## config.mk

```make
export PLATFORM = asap7
export DESIGN_NAME = controlador_banco
export DESIGN_NICKNAME = d
export VERILOG_FILES = /design/src/rtl/controlador_banco.sv
export SDC_FILE = /design/constraint.sdc
export NUM_CORES = 1
export LEC_CHECK = 0
export BUFFER_PORTS_ARGS = -buffer_cell BUFx2_ASAP7_75t_R
export CORE_ASPECT_RATIO = 0.75
export CORE_MARGIN = 1.2
export CORE_UTILIZATION = 51
export CORNER = BC
export CTS_CLUSTER_DIAMETER = 40
export DETAILED_ROUTE_END_ITERATION = 12
export GPL_TIMING_DRIVEN = 0
export PLACE_DENSITY_LB_ADDON = 0.2
export SLEW_MARGIN = 0
export SYNTH_ARGS = -nofsm -noshare
export SYNTH_HDL_FRONTEND = slang
export SYNTH_SLANG_ARGS = --single-unit
```

## constraint.sdc

```tcl
# times in ps, capacitances in fF
create_clock -name clk -period 203 [get_ports clk]
set_clock_uncertainty 20 [all_clocks]
set_input_delay 20.3 -clock clk [delete_from_list [all_inputs] [get_ports clk]]
set_output_delay 20.3 -clock clk [all_outputs]
set_load 10 [all_outputs]
```

## src/rtl/controlador_banco.sv

```systemverilog
// -----------------------------------------------------------------------------
// controlador_banco
//   Initiator-side controller for a small register-file port (one write port
//   dr/wrData, two combinational read ports sr1/sr2).  Commands arrive over a
//   valid/ready channel and are sequenced onto the register-file port.  Read
//   results return over a valid/ready response channel.
//
//   Commands (cmd_op): 00 WRITE, 01 READ pair, 10 CLEAR, 11 illegal.
//
//   Optional feature macro: CTRL_BANCO_VERIFY_EN
//     When defined, every WRITE is followed by a one-cycle VERIFY read-back of
//     the written register.  A mismatch sets the sticky output wr_mismatch,
//     which only reset clears.  When undefined, the port does not exist.
//
// Ports
//   clk, reset            clock; asynchronous active-low reset
//   cmd_valid/cmd_ready   command handshake (ready only while idle)
//   cmd_op/a/b/data       command fields, captured on acceptance
//   rsp_valid/rsp_ready   read response handshake
//   rsp_data_a/b          read results, stable while rsp_valid is high
//   op_err                one-cycle pulse when an illegal op is accepted
//   wr_mismatch           sticky write read-back error (VERIFY build only)
//   rf_write/dr/wrData    register-file write port
//   rf_sr1/sr2            register-file read indices
//   rf_rdData1/2          register-file read data (combinational)
// -----------------------------------------------------------------------------
module controlador_banco #(
   parameter int DATA_W = 8,
   parameter int ADDR_W = 2,
   parameter int NREGS  = 4
) (
   input  logic              clk,
   input  logic              reset,
   input  logic              cmd_valid,
   output logic              cmd_ready,
   input  logic [1:0]        cmd_op,
   input  logic [ADDR_W-1:0] cmd_a,
   input  logic [ADDR_W-1:0] cmd_b,
   input  logic [DATA_W-1:0] cmd_data,
   output logic              rsp_valid,
   input  logic              rsp_ready,
   output logic [DATA_W-1:0] rsp_data_a,
   output logic [DATA_W-1:0] rsp_data_b,
   output logic              op_err,
`ifdef CTRL_BANCO_VERIFY_EN
   output logic              wr_mismatch,
`endif
   output logic              rf_write,
   output logic [ADDR_W-1:0] rf_dr,
   output logic [DATA_W-1:0] rf_wrData,
   output logic [ADDR_W-1:0] rf_sr1,
   output logic [ADDR_W-1:0] rf_sr2,
   input  logic [DATA_W-1:0] rf_rdData1,
   input  logic [DATA_W-1:0] rf_rdData2
);

   localparam logic [1:0] OP_WRITE = 2'b00;
   localparam logic [1:0] OP_READ  = 2'b01;
   localparam logic [1:0] OP_CLEAR = 2'b10;

   // Last index visited by CLEAR; the counter never advances past it.
   localparam logic [ADDR_W-1:0] CLR_LAST = ADDR_W'(NREGS - 1);

   typedef enum logic [2:0] {
      ST_IDLE   = 3'd0,
      ST_WRITE  = 3'd1,
      ST_READ   = 3'd2,
      ST_RESP   = 3'd3,
      ST_CLEAR  = 3'd4
`ifdef CTRL_BANCO_VERIFY_EN
      ,
      ST_VERIFY = 3'd5
`endif
   } state_t;

   state_t              state_q,      state_d;
   logic                cmd_ready_q,  cmd_ready_d;
   logic                rsp_valid_q,  rsp_valid_d;
   logic                op_err_q,     op_err_d;
   logic                rf_write_q,   rf_write_d;
   logic [ADDR_W-1:0]   rf_dr_q,      rf_dr_d;
   logic [DATA_W-1:0]   rf_wrdata_q,  rf_wrdata_d;
   logic [ADDR_W-1:0]   rf_sr1_q,     rf_sr1_d;
   logic [ADDR_W-1:0]   rf_sr2_q,     rf_sr2_d;
   logic [DATA_W-1:0]   rsp_data_a_q, rsp_data_a_d;
   logic [DATA_W-1:0]   rsp_data_b_q, rsp_data_b_d;
   logic [ADDR_W-1:0]   clr_cnt_q,    clr_cnt_d;
`ifdef CTRL_BANCO_VERIFY_EN
   logic                wr_mismatch_q, wr_mismatch_d;
`endif

   // Next-state and next-output computation; every output is registered so
   // values below describe what the port shows during the next state.
   always_comb begin
      state_d      = state_q;
      op_err_d     = 1'b0;
      rf_write_d   = 1'b0;
      rf_dr_d      = rf_dr_q;
      rf_wrdata_d  = rf_wrdata_q;
      rf_sr1_d     = rf_sr1_q;
      rf_sr2_d     = rf_sr2_q;
      rsp_data_a_d = rsp_data_a_q;
      rsp_data_b_d = rsp_data_b_q;
      clr_cnt_d    = clr_cnt_q;
`ifdef CTRL_BANCO_VERIFY_EN
      wr_mismatch_d = wr_mismatch_q;
`endif
      case (state_q)
         ST_IDLE: begin
            if (cmd_valid && cmd_ready_q) begin
               // Command fields are captured straight into the port registers.
               case (cmd_op)
                  OP_WRITE: begin
                     state_d     = ST_WRITE;
                     rf_write_d  = 1'b1;
                     rf_dr_d     = cmd_a;
                     rf_wrdata_d = cmd_data;
                  end
                  OP_READ: begin
                     state_d  = ST_READ;
                     rf_sr1_d = cmd_a;
                     rf_sr2_d = cmd_b;
                  end
                  OP_CLEAR: begin
                     state_d     = ST_CLEAR;
                     rf_write_d  = 1'b1;
                     clr_cnt_d   = {ADDR_W{1'b0}};
                     rf_dr_d     = {ADDR_W{1'b0}};
                     rf_wrdata_d = {DATA_W{1'b0}};
                  end
                  default: begin
                     // Illegal op: consumed, flagged, nothing touches the file.
                     state_d  = ST_IDLE;
                     op_err_d = 1'b1;
                  end
               endcase
            end else begin
               state_d = ST_IDLE;
            end
         end
         ST_WRITE: begin
`ifdef CTRL_BANCO_VERIFY_EN
            // Point read port 1 at the register just written.
            state_d  = ST_VERIFY;
            rf_sr1_d = rf_dr_q;
`else
            state_d  = ST_IDLE;
`endif
         end
`ifdef CTRL_BANCO_VERIFY_EN
         ST_VERIFY: begin
            state_d = ST_IDLE;
            if (rf_rdData1 != rf_wrdata_q) begin
               wr_mismatch_d = 1'b1;
            end else begin
               wr_mismatch_d = wr_mismatch_q;
            end
         end
`endif
         ST_READ: begin
            state_d      = ST_RESP;
            rsp_data_a_d = rf_rdData1;
            rsp_data_b_d = rf_rdData2;
         end
         ST_RESP: begin
            if (rsp_ready) begin
               state_d = ST_IDLE;
            end else begin
               state_d = ST_RESP;
            end
         end
         ST_CLEAR: begin
            if (clr_cnt_q == CLR_LAST) begin
               state_d   = ST_IDLE;
               clr_cnt_d = {ADDR_W{1'b0}};
            end else begin
               state_d     = ST_CLEAR;
               clr_cnt_d   = clr_cnt_q + ADDR_W'(1);
               rf_write_d  = 1'b1;
               rf_dr_d     = clr_cnt_q + ADDR_W'(1);
               rf_wrdata_d = {DATA_W{1'b0}};
            end
         end
         default: begin
            state_d = ST_IDLE;
         end
      endcase
      // Handshake flags follow the state being entered.
      cmd_ready_d = (state_d == ST_IDLE);
      rsp_valid_d = (state_d == ST_RESP);
   end

   // FSM state and registered outputs.
   always_ff @(posedge clk or negedge reset) begin
      if (!reset) begin
         state_q       <= ST_IDLE;
         cmd_ready_q   <= 1'b1;
         rsp_valid_q   <= 1'b0;
         op_err_q      <= 1'b0;
         rf_write_q    <= 1'b0;
         rf_dr_q       <= {ADDR_W{1'b0}};
         rf_wrdata_q   <= {DATA_W{1'b0}};
         rf_sr1_q      <= {ADDR_W{1'b0}};
         rf_sr2_q      <= {ADDR_W{1'b0}};
         rsp_data_a_q  <= {DATA_W{1'b0}};
         rsp_data_b_q  <= {DATA_W{1'b0}};
         clr_cnt_q     <= {ADDR_W{1'b0}};
`ifdef CTRL_BANCO_VERIFY_EN
         wr_mismatch_q <= 1'b0;
`endif
      end else begin
         state_q       <= state_d;
         cmd_ready_q   <= cmd_ready_d;
         rsp_valid_q   <= rsp_valid_d;
         op_err_q      <= op_err_d;
         rf_write_q    <= rf_write_d;
         rf_dr_q       <= rf_dr_d;
         rf_wrdata_q   <= rf_wrdata_d;
         rf_sr1_q      <= rf_sr1_d;
         rf_sr2_q      <= rf_sr2_d;
         rsp_data_a_q  <= rsp_data_a_d;
         rsp_data_b_q  <= rsp_data_b_d;
         clr_cnt_q     <= clr_cnt_d;
`ifdef CTRL_BANCO_VERIFY_EN
         wr_mismatch_q <= wr_mismatch_d;
`endif
      end
   end

   assign cmd_ready  = cmd_ready_q;
   assign rsp_valid  = rsp_valid_q;
   assign op_err     = op_err_q;
   assign rf_write   = rf_write_q;
   assign rf_dr      = rf_dr_q;
   assign rf_wrData  = rf_wrdata_q;
   assign rf_sr1     = rf_sr1_q;
   assign rf_sr2     = rf_sr2_q;
   assign rsp_data_a = rsp_data_a_q;
   assign rsp_data_b = rsp_data_b_q;
`ifdef CTRL_BANCO_VERIFY_EN
   assign wr_mismatch = wr_mismatch_q;
`endif

endmodule

```

==> qor.txt, run 1 <==
=================================================================================
Fraction of the yosys area taken by sequential cells ...............        0.562
Origin of the critical flop-to-flop path ........................... state_q[1]$_DFF_PN0_
Critical Path Source ............................................... state_q[1]$_DFF_PN0_
CTS HTree Levels ...................................................            2
Setup violation total in the final timing report ...................            0
Internal power contribution ........................................       950 uW
Cell Count Post-Placement ..........................................          328
Share of power burned in registers .................................        0.290
Number of buffers on the longest clock path ........................            2
Die boundary height ................................................      8.62 um
Vias per Instance ..................................................         5.71
Average size of a mapped cell ......................................   0.147 um^2
LEAKAGE ............................................................      19.6 nW
Vias in the first global route .....................................        2,290
Root buffer selected by CTS ........................................        BUFx2
Hold Path Origin ...................................................    cmd_op[0]
Core area ..........................................................    48.8 um^2
Number of distinct library cells after synthesis ...................           29
Most common flop cell mapped by yosys ..............................  DFFASRHQNx1
P per Cell Area .................................................... 45,600 nW/um^2
ANT nets after route ...............................................            0
Number of cells traversed by the worst register-to-register path ...            5
Area of combinational cells with multiple inputs ...................    8.73 um^2
Die outline area ...................................................    92.2 um^2
Share of layout cells above drive strength 1 .......................        0.539
Floorplan row count ................................................           22
Overall die width ..................................................      10.7 um
Last weighted congestion value of the routability-driven placer ....        0.530
Share of total power in combinational logic ........................        0.614
Crit-path max FO ...................................................           10
PortBufs ...........................................................           67
Most common cell in the netlist ....................................        INVx1
Class of the most critical hold timing path ........................ input pin to register
Peak supply drop ...................................................      16.3 mV
Area Overhead vs Synth .............................................        52.4%
Synth top cells by count ........................................... 44 x INVx1, 39 x DFFASRHQNx1, 22 x AO21x1, 19 x AND2x2
Netlist area before placement ......................................    26.3 um^2
Clock slew at reported path FFs ....................................        28 ps
Net load switching power ...........................................       880 uW
Via total after detailed routing ...................................        2,317
Starting DRT DRC Count .............................................           74
Largest area contributor in the synthesized netlist ................  DFFASRHQNx1
Detail-routed net length per standard cell .........................      1.60 um
Number of CTS-inserted buffers .....................................            5
Ys Warns ...........................................................            1
Outcome ............................................................ finished clean
Worst Setup Path Type .............................................. register to register
Initial Utilization ................................................        0.539
Fin crit period ....................................................       199 ps
Actual transition at the worst max-transition pin ..................       130 ps
Leading post-synthesis cells by cell area .......................... DFFASRHQNx1 56%, AO21x1 7.3%, INVx1 7.3%
Wire length of the first global-routing pass .......................      1.03 mm
Grt ovf ............................................................            0
Max-cap violations .................................................            0
Number of failing hold endpoints at the final stage ................            0
Share of total power consumed by net switching .....................        0.481
Net count, final ...................................................          395
Share of total power in the clock network ..........................        0.096
Final wirelength ...................................................       648 um
CP Launch Type .....................................................     register
Data required time at the worst endpoint ...........................       211 ps
Category of the worst setup path capture point .....................     register
Maximum number of pins on one net before global-route repair .......           39
Overall fraction of global-route tracks in use .....................       0.0875
Number of fill cells ...............................................          234
Place WS ...........................................................      8.01 ps
Antenna fix cells ..................................................            0
Depth of the worst hold-timing path ................................            4
Share of synthesized registers carrying an async set or reset ......         1.00
TritonCTS clock tree ...............................................         done
Setup TNS Final ....................................................         0 ps
Critical Path AT ...................................................       207 ps
HPWL after detailed placement ......................................       427 um
Final worst setup slack ............................................      4.02 ps
Number of max-slew violations in the final report ..................            0
Area taken by flip-flops and latches ...............................    14.8 um^2
Syn Inst Count .....................................................          179
Yosys top cell area share ..........................................        0.562
Worst slew margin ..................................................        0.593
Post-synthesis sequential element count ............................           39
Sinks on the clock net .............................................           39
F_max ..............................................................     5030 MHz
Final Non-Filler Cells .............................................          406
Final period util ..................................................        0.980
Total DRC errors in the routed layout ..............................            0
Clock latency on the worst-skew pair ...............................        40 ps
Number of optimization iterations in the first detailed-route pass .            4
Power, Total .......................................................      1.83 mW
Worst hold slack ...................................................      1.94 ps
Num ports ..........................................................           68
=================================================================================
==> routing by layer <==
metal / global-route usage / wire length, um / part of all wire
M6: 0 / 0 / 0
M3: 0.171 / 312 / 0.48
M7: 0 / 0 / 0
M4: 0.0360 / 79 / 0.12
M5: 0.0364 / 39 / 0.060
M2: 0.186 / 216 / 0.33
==> final cells by class <==
cell class | count | share of cell area
clock buffers | 7 | 0.0167
multi-input cells | 87 | 0.218
plain buffers | 7 | 0.0207
well taps | 44 | 0.0320
clock inverters | 1 | 0.00218
repair buffers | 137 | 0.250
inverters | 45 | 0.0495
flip-flops and latches | 39 | 0.369
tie cells | 39 | 0.0425
==> sequential cells by signal, summed over array words and instances (netlist names) <==
register    cells
rf_wrData       8
rsp_data_a      8
rsp_data_b      8
state_q         3
clr_cnt_q       2
rf_dr           2
rf_sr1          2
rf_sr2          2
cmd_ready       1
op_err          1
rf_write        1
rsp_valid       1
==> critical path, cell delays in order (launching register included) <==
cell and delay [ps]:
DFFASRHQNx1 57, AND2x4 18, AND5x2 35, BUFx6f 19, AND4x1 23, AO21x2 13
==> power by group through the flow <==
stage | sequential [mW] | clock [mW] | combinational (mW)
floorplan | 0.532 | 0 | 0.876
detailed placement | 0.542 | 0 | 1.08
finish | 0.531 | 0.175 | 1.12
global placement | 0.537 | 0 | 1.07
global route | 0.540 | 0.184 | 1.16
CTS | 0.532 | 0.173 | 1.11
==> final timing paths <==
check                                                end  slack (ps)
worst max register to register  rf_wrData[7]$_DFFE_PN0P_           4
worst min-delay path                    op_err$_DFF_PN0_           2
min in group asynchronous            cmd_ready$_DFF_PN1_           8
worst max-delay path            rf_wrData[7]$_DFFE_PN0P_           4
worst min register to register      rf_dr[1]$_DFFE_PN0P_          20
max in group asynchronous           rf_dr[0]$_DFFE_PN0P_          95
==> placed cells by master, fill, tap and decap left out, types with 2 or more instances in the layout <==
cell type,n
BUFx2,142
INVx1,44
DFFASRHQNx1,39
TIEHIx1,39
AO21x1,22
AND2x2,19
AND4x1,8
AO21x2,8
BUFx3,4
OR2x2,4
BUFx6f,4
NOR2x1,3
OR3x1,3
OA21x2,3
AND5x1,2
OR4x1,2
==> per-stage QoR <==
| step | instance area, um^2 | util |
|---|---|---|
| global placement | 34.1 | 0.700 |
| CTS | 39.7 | 0.814 |
| floorplan | 28.0 | - |
| detailed placement | 34.1 | 0.700 |
| global route | 40.1 | 0.822 |
| finish | 40.1 | 0.822 |
==> kinds of logic after synthesis <==
group	synth area share
compound gates	0.144
buf+inv	0.105
flops	0.562
xor+xnor	0.00610
simple gates	0.181
other cells	0.00166
==> timing repair <==
action,4_1_cts,5_1_grt
setup endpoints to repair,0,15
hold endpoints to repair,72,2
hold buffers,66,2
gates resized for setup,0,2
setup buffers,0,3
(Power assumes the default switching activity.)
==> inputs of run 2 (changes only) <==
--- a/config.mk
+++ b/config.mk
@@ -5,10 +5,11 @@
 export SDC_FILE = /design/constraint.sdc
 export NUM_CORES = 1
 export LEC_CHECK = 0
+export ABC_AREA = 1
 export BUFFER_PORTS_ARGS = -buffer_cell BUFx2_ASAP7_75t_R
 export CORE_ASPECT_RATIO = 0.75
 export CORE_MARGIN = 1.2
-export CORE_UTILIZATION = 51
+export CORE_UTILIZATION = 53
 export CORNER = BC
 export CTS_CLUSTER_DIAMETER = 40
 export DETAILED_ROUTE_END_ITERATION = 12
==> run 2 against run 1 <==
Compared with the run above: combinational power up 9.8%; setup slack better by 1.7 ps; global-route usage grew 0.066 points; worst hold slack gained 3.2 ps; count of clock-buffer cells in the layout increased by 1; critical path type unchanged; largest power group unchanged; synthesized area rose by 18%; sequential power is 5.1% higher; non-clock buffer count up 25; fmax increased by 0.87%; die area is 10% higher; utilization decreased by 0.18 points; power is 7.2% higher.
==> qor.txt, run 2 <==
=====================================================================================
Worst Setup Path Type .................................................. register to register
Crit-path max FO .......................................................           10
Overall die width ......................................................      11.2 um
Sinks on the clock net .................................................           39
Die outline area .......................................................     102 um^2
Last weighted congestion value of the routability-driven placer ........        0.537
Most common cell in the netlist ........................................        INVx1
Leading cell types in the layout, fill and taps excluded ............... 165 x BUFx2, 49 x INVx1, 41 x NAND2x1
Placement-stage cell area ..............................................    39.0 um^2
Number of max-slew violations in the final report ......................            0
Number of logic stages on the critical path including buffering ........            7
Number of distinct library cells after synthesis .......................           22
CP Launch Type .........................................................     register
Detail-routed net length per standard cell .............................      1.47 um
Endpoint of the most critical register-to-register path ................ rsp_data_a[5]$_DFFE_PN0P_
Internal reg-to-reg setup slack ........................................         6 ps
Worst slew margin ......................................................        0.627
Share of the core filled with cells in the final layout ................        0.821
Share of layout cells above drive strength 1 ...........................        0.481
End of the critical path ............................................... rsp_data_a[5]$_DFFE_PN0P_
Die boundary height ....................................................      9.03 um
F_max ..................................................................     5070 MHz
Class of the most critical hold timing path ............................ input pin to register
Largest stage delay on the critical path ...............................        59 ps
Cell at the slowest stage of the critical path .........................  DFFASRHQNx1
Most common cell after layout, fill and taps aside .....................        BUFx2
Largest area contributor in the synthesized netlist ....................  DFFASRHQNx1
Area of combinational cells with multiple inputs .......................    13.0 um^2
Critical Path Source ................................................... state_q[1]$_DFF_PN0_
Number of failing hold endpoints at the final stage ....................            0
Top layer reached by signal wires ......................................           M5
Core area ..............................................................    57.0 um^2
Post-synthesis sequential element count ................................           39
Maximum number of pins on one net before global-route repair ...........           39
CTS HTree Levels .......................................................            2
Share of synthesized registers carrying an async set or reset ..........         1.00
Family of cells with the greatest summed delay on the critical path ....   flip-flops
Outcome ................................................................ finished clean
Via total after detailed routing .......................................        2,540
Total M3 wirelength after detailed routing .............................       361 um
Bufs and invs on worst path ............................................            3
Number of CTS-inserted buffers .........................................            5
Setup violation total in the final timing report .......................            0
LEAKAGE ................................................................      23.9 nW
Worst hold slack .......................................................      5.18 ps
Category of the worst setup path capture point .........................     register
Ys Warns ...............................................................            1
Final period util ......................................................        0.972
Final wirelength .......................................................       693 um
Max-cap violations .....................................................            0
Setup TNS Final ........................................................         0 ps
Area taken by flip-flops and latches ...................................    14.8 um^2
Synth top cells by count ............................................... 49 x INVx1, 41 x NAND2x1, 39 x DFFASRHQNx1, 18 x OA21x2, 14 x OAI21x1
Fraction of the yosys area taken by sequential cells ...................        0.475
Yosys top cell area share ..............................................        0.475
Average size of a mapped cell ..........................................   0.143 um^2
Floorplan row count ....................................................           24
Cell Count Post-Placement ..............................................          370
Adder-cell area share of the yosys netlist .............................            0
Number of optimization iterations in the first detailed-route pass .....            3
Antenna fix cells ......................................................            0
Netlist area before placement ..........................................    31.1 um^2
Main combinational cell family by area after synthesis ................. simple AND/OR/NAND/NOR gates
TritonCTS clock tree ...................................................         done
Peak supply drop .......................................................      10.6 mV
Net count, final .......................................................          457
HPWL after detailed placement ..........................................       440 um
Fin crit period ........................................................       197 ps
Post-synthesis share of cell area spent on and, or, nand and nor gates .        0.275
Vias in the first global route .........................................        2,607
Place WS ...............................................................      5.39 ps
Starting DRT DRC Count .................................................           48
Vias per Instance ......................................................         5.38
Final Non-Filler Cells .................................................          472
M4 WL ..................................................................        61 um
Leading post-synthesis cells by cell area .............................. DFFASRHQNx1 48%, NAND2x1 12%, INVx1 6.9%
Number of fill cells ...................................................          272
Num ports ..............................................................           68
Root buffer selected by CTS ............................................        BUFx2
Data required time at the worst endpoint ...............................       210 ps
Area fraction in compound gates after synthesis ........................        0.139
Origin of the critical flop-to-flop path ............................... state_q[1]$_DFF_PN0_
Syn Inst Count .........................................................          218
Most common flop cell mapped by yosys ..................................  DFFASRHQNx1
Area Overhead vs Synth .................................................        50.5%
Post-route standard cell area excluding fillers ........................    46.8 um^2
Power, Total ...........................................................      1.96 mW
Grt ovf ................................................................            0
Overall fraction of global-route tracks in use .........................       0.0882
Wire length of the first global-routing pass ...........................      1.14 mm
Total DRC errors in the routed layout ..................................            0
Clock slew at reported path FFs ........................................        25 ps
Cells along the critical path .......................................... INVx1 > NAND2x1 > OR2x2 > BUFx4f > BUFx6f > NAND2x1 > OA21x2
Actual transition at the worst max-transition pin ......................       119 ps
ANT nets after route ...................................................            0
Number of cells traversed by the worst register-to-register path .......            7
Cell occurring most often along the worst timing path ..................      NAND2x1
Clock latency on the worst-skew pair ...................................        39 ps
Final worst setup slack ................................................      5.74 ps
PortBufs ...............................................................           66
Number of buffers on the longest clock path ............................            2
P per Cell Area ........................................................ 41,900 nW/um^2
Initial Utilization ....................................................        0.545
RSZ-0062 raised after global routing ...................................          yes
Wire length the detailed router placed on M2 ...........................       240 um
Critical Path AT .......................................................       204 ps
XOR/XNOR Fraction of Synth Area ........................................      0.00516
=====================================================================================
==> run 2: changes by cell type after synthesis, sizes merged, moves of 4 or more <==
cell / before / now
AND2: 20 / 0
AND4: 9 / 0
AO21: 30 / 3
AOI21: 1 / 5
INV: 45 / 52
NAND2: 1 / 43
NAND3: 0 / 13
NOR2: 3 / 9
NOR3: 1 / 9
OA21: 3 / 18
OAI21: 0 / 14
==> run 2: routing by layer <==
metal  GRT usage  up-vias
M4        0.0317       48
M2         0.177     1332
M1             -     1024
M5        0.0248        0
M6             0        0
M3         0.194      136
M7             0        -
==> run 2: cell families (layout without fill, tap and decap cells) <==
| group | count (synthesis) | count (layout) |
|---|---|---|
| AO/OA/AOI/OAI | 40 | 40 |
| XOR/XNOR | 1 | 1 |
| buffers and inverters | 61 | 229 |
| flip-flops | 39 | 39 |
| other | 1 | 39 |
| AND/OR/NAND/NOR | 76 | 76 |
==> run 2: power by group <==
part / switching, mW / internal (mW)
clock network: 0.0930 / 0.0789
registers: 0.0868 / 0.471
logic: 0.815 / 0.418
total: 0.994 / 0.968
==> run 2: what timing repair did <==
action	4_1_cts	5_1_grt
setup endpoints to repair	0	24
setup buffers	0	3
hold endpoints to repair	73	1
gates resized for setup	0	9
hold buffers	90	1
==> run 2: worst reg2reg max path, delay by kind of cell, from the launching register on <==
| family | cells | stage delay [ps] |
|---|---|---|
| simple gates | 3 | 42 |
| buf+inv | 3 | 48 |
| flops | 1 | 59 |
| compound gates | 1 | 17 |
==> run 2: layout make-up <==
type,count,share of cell area
tie cells,39,0.0364
repair buffers,160,0.250
plain buffers,9,0.0234
flip-flops and latches,39,0.316
multi-input cells,117,0.279
well taps,48,0.0299
inverters,52,0.0498
clock buffers,8,0.0159
==> run 2: worst min path at each step <==
| stage | startpoint | to | slack [ps] | cells after the start |
|---|---|---|---|---|
| 2_1_floorplan | reset | cmd_ready$_DFF_PN1_ | -25 | 0 |
| 3_5_place_dp | rsp_ready | rsp_valid$_DFF_PN0_ | 13 | 2 |
| 6_report | rsp_ready | state_q[0]$_DFF_PN0_ | 5 | 5 |
| 4_1_cts | cmd_op[1] | op_err$_DFF_PN0_ | 0.05 | 4 |
| 3_3_place_gp | rsp_ready | rsp_valid$_DFF_PN0_ | 13 | 2 |
| 5_1_grt | rsp_ready | state_q[0]$_DFF_PN0_ | 2 | 5 |
==> inputs of run 3 (changes only) <==
--- a/config.mk
+++ b/config.mk
@@ -6,11 +6,13 @@
 export NUM_CORES = 1
 export LEC_CHECK = 0
 export ABC_AREA = 1
+export ABC_CLOCK_PERIOD_IN_PS = 203
 export BUFFER_PORTS_ARGS = -buffer_cell BUFx2_ASAP7_75t_R
 export CORE_ASPECT_RATIO = 0.75
 export CORE_MARGIN = 1.2
-export CORE_UTILIZATION = 53
+export CORE_UTILIZATION = 55
 export CORNER = BC
+export CTS_BUF_LIST = BUFx8_ASAP7_75t_R
 export CTS_CLUSTER_DIAMETER = 40
 export DETAILED_ROUTE_END_ITERATION = 12
 export GPL_TIMING_DRIVEN = 0
==> run 3 against run 2 <==
Compared with the run above: design area shrank 5.5%; wire length is 11% lower; critical path depth unchanged; clock power is 23% higher; power grew 0.59%; die area is 2.8% lower; sequential cell count unchanged; count of clock-buffer cells in the layout is 3 lower; utilization grew 0.34 points; first-iteration DRC count is 56% lower; register-to-register slack improved by 4 ps; sequential share of layout area grew 1.9 points.
==> qor.txt, run 3 (synthesized netlist as in run 2, its figures left out) <==
==================================================================================
Outcome ............................................................. finished clean
HPWL after detailed placement .......................................       436 um
Hold Path Origin ....................................................     cmd_b[1]
Overall die width ...................................................      11.1 um
Number of optimization iterations in the first detailed-route pass ..            3
Final period util ...................................................        0.951
Net count, final ....................................................          421
Area Overhead vs Synth ..............................................        42.1%
Number of CTS-inserted buffers ......................................            5
Max-cap violations ..................................................            0
Most common cell after layout, fill and taps aside ..................        BUFx2
P per Cell Area ..................................................... 44,700 nW/um^2
Bufs and invs on worst path .........................................            3
Number of buffers on the longest clock path .........................            2
F_max ...............................................................     5180 MHz
Origin of the critical flop-to-flop path ............................ state_q[1]$_DFF_PN0_
Clock slew at reported path FFs .....................................        13 ps
Grt ovf .............................................................            0
Worst Setup Path Type ............................................... register to register
LEAKAGE .............................................................      22.2 nW
Via total after detailed routing ....................................        2,354
Largest stage delay on the critical path ............................        51 ps
Die boundary height .................................................      8.91 um
Antenna fix cells ...................................................            0
CTS HTree Levels ....................................................            2
Share of layout cells above drive strength 1 ........................        0.428
Class of the most critical hold timing path ......................... input pin to register
Placement-stage cell area ...........................................    38.9 um^2
Critical Path AT ....................................................       195 ps
Endpoint with the worst hold slack .................................. rf_sr2[1]$_DFFE_PN0P_
M4 WL ...............................................................        53 um
Family of cells with the greatest summed delay on the critical path .   flip-flops
Num ports ...........................................................           68
Worst slew margin ...................................................        0.589
Category of the worst setup path capture point ......................     register
Crit-path max FO ....................................................           10
Wire length the detailed router placed on M2 ........................       215 um
Data required time at the worst endpoint ............................       205 ps
Number of cells traversed by the worst register-to-register path ....            7
Setup violation total in the final timing report ....................            0
Setup TNS Final .....................................................         0 ps
Number of fill cells ................................................          258
Cell occurring most often along the worst timing path ...............      NAND2x1
Core area ...........................................................    53.7 um^2
Maximum number of pins on one net before global-route repair ........           40
Number of max-slew violations in the final report ...................            0
Overall fraction of global-route tracks in use ......................       0.0788
Wire length of the first global-routing pass ........................      1.00 mm
Number of logic stages on the critical path including buffering .....            7
Total M3 wirelength after detailed routing ..........................       309 um
Depth of the worst hold-timing path .................................            4
Post-route standard cell area excluding fillers .....................    44.2 um^2
Number of failing hold endpoints at the final stage .................            0
Initial Utilization .................................................        0.580
Total DRC errors in the routed layout ...............................            0
Last weighted congestion value of the routability-driven placer .....        0.528
Actual transition at the worst max-transition pin ...................       132 ps
ANT nets after route ................................................            0
Starting DRT DRC Count ..............................................           21
Final wirelength ....................................................       619 um
Detail-routed net length per standard cell ..........................      1.43 um
Sinks on the clock net ..............................................           39
PortBufs ............................................................           66
Critical Path Source ................................................ state_q[1]$_DFF_PN0_
Clock latency on the worst-skew pair ................................        36 ps
Cells along the critical path ....................................... INVx1 > NAND2x1 > OR2x2 > BUFx3 > BUFx4f > NAND2x1 > OA21x2
Floorplan row count .................................................           23
Post_cts resized ....................................................            0
RSZ-0062 raised after global routing ................................           no
Root buffer selected by CTS .........................................        BUFx8
Vias per Instance ...................................................         5.42
Fin crit period .....................................................       193 ps
TritonCTS clock tree ................................................         done
Endpoint of the most critical register-to-register path ............. rsp_data_b[4]$_DFFE_PN0P_
Vias in the first global route ......................................        2,325
Leading cell types in the layout, fill and taps excluded ............ 122 x BUFx2, 51 x INVx1, 41 x NAND2x1
Die outline area ....................................................    98.8 um^2
CP Launch Type ......................................................     register
Cell at the slowest stage of the critical path ......................  DFFASRHQNx1
Internal reg-to-reg setup slack .....................................        10 ps
Peak supply drop ....................................................      22.3 mV
==================================================================================
==> run 3: layout make-up <==
cell class                      count  area [um^2]  share of cell area
Sequential cell                    39         14.8               0.334
Multi-Input combinational cell    117         13.0               0.295
Timing Repair Buffer              124         9.08               0.205
Inverter                           52         2.32              0.0524
Tie cell                           39         1.71              0.0386
Tap cell                           46         1.34              0.0303
Buffer                              9        0.919              0.0208
Clock buffer                        5        0.875              0.0198
Clock inverter                      3        0.146             0.00330
==> run 3: worst max path at each step <==
| stage | end |
|---|---|
| floorplan | rsp_data_a[0]$_DFFE_PN0P_ |
| CTS | rsp_data_b[0]$_DFFE_PN0P_ |
| global placement | rsp_data_b[7]$_DFFE_PN0P_ |
| detailed placement | rsp_data_a[2]$_DFFE_PN0P_ |
| global route | rsp_data_b[0]$_DFFE_PN0P_ |
| finish | rsp_data_b[4]$_DFFE_PN0P_ |
==> run 3: per-layer routing <==
| metal | vias to the layer above | share of wire | global-route usage |
|---|---|---|---|
| M5 | 0 | 0.065 | 0.0326 |
| M4 | 43 | 0.086 | 0.0279 |
| M1 | 952 | - | - |
| M3 | 139 | 0.50 | 0.165 |
| M6 | 0 | 0 | 0 |
| M2 | 1220 | 0.35 | 0.159 |
| M7 | - | 0 | 0 |
==> run 3: through the flow <==
step	util	std cells	hold slack (ps)	power (mW)	setup slack, ps
floorplan	-	256	-25.5	1.52	12.3
global placement	0.725	368	12.7	1.72	7.06
detailed placement	0.725	368	13.1	1.73	4.22
CTS	0.818	430	0.555	1.97	3.19
global route	0.824	434	0.914	2.03	3.94
finish	0.824	434	0.984	1.97	9.97
==> run 3: timing repair <==
item / in CTS / in global routing
setup buffers: 0 / 3
endpoints found under the hold margin: 71 / 2
setup endpoints to repair: 0 / 15
hold buffers: 54 / 1
==> run 3: tightest hold or removal path: stages <==
cell,delay [ps]
BUFx2,10
BUFx2,12
BUFx2,12
OA21x2,15
==> run 3: power by group <==
group          total [mW]  internal, mW  switching, mW  leakage, nW
Clock               0.212         0.115         0.0965        0.826
Sequential          0.557         0.474         0.0829         4.53
Combinational        1.21         0.398          0.808         16.8
Total                1.97         0.987          0.987         22.2
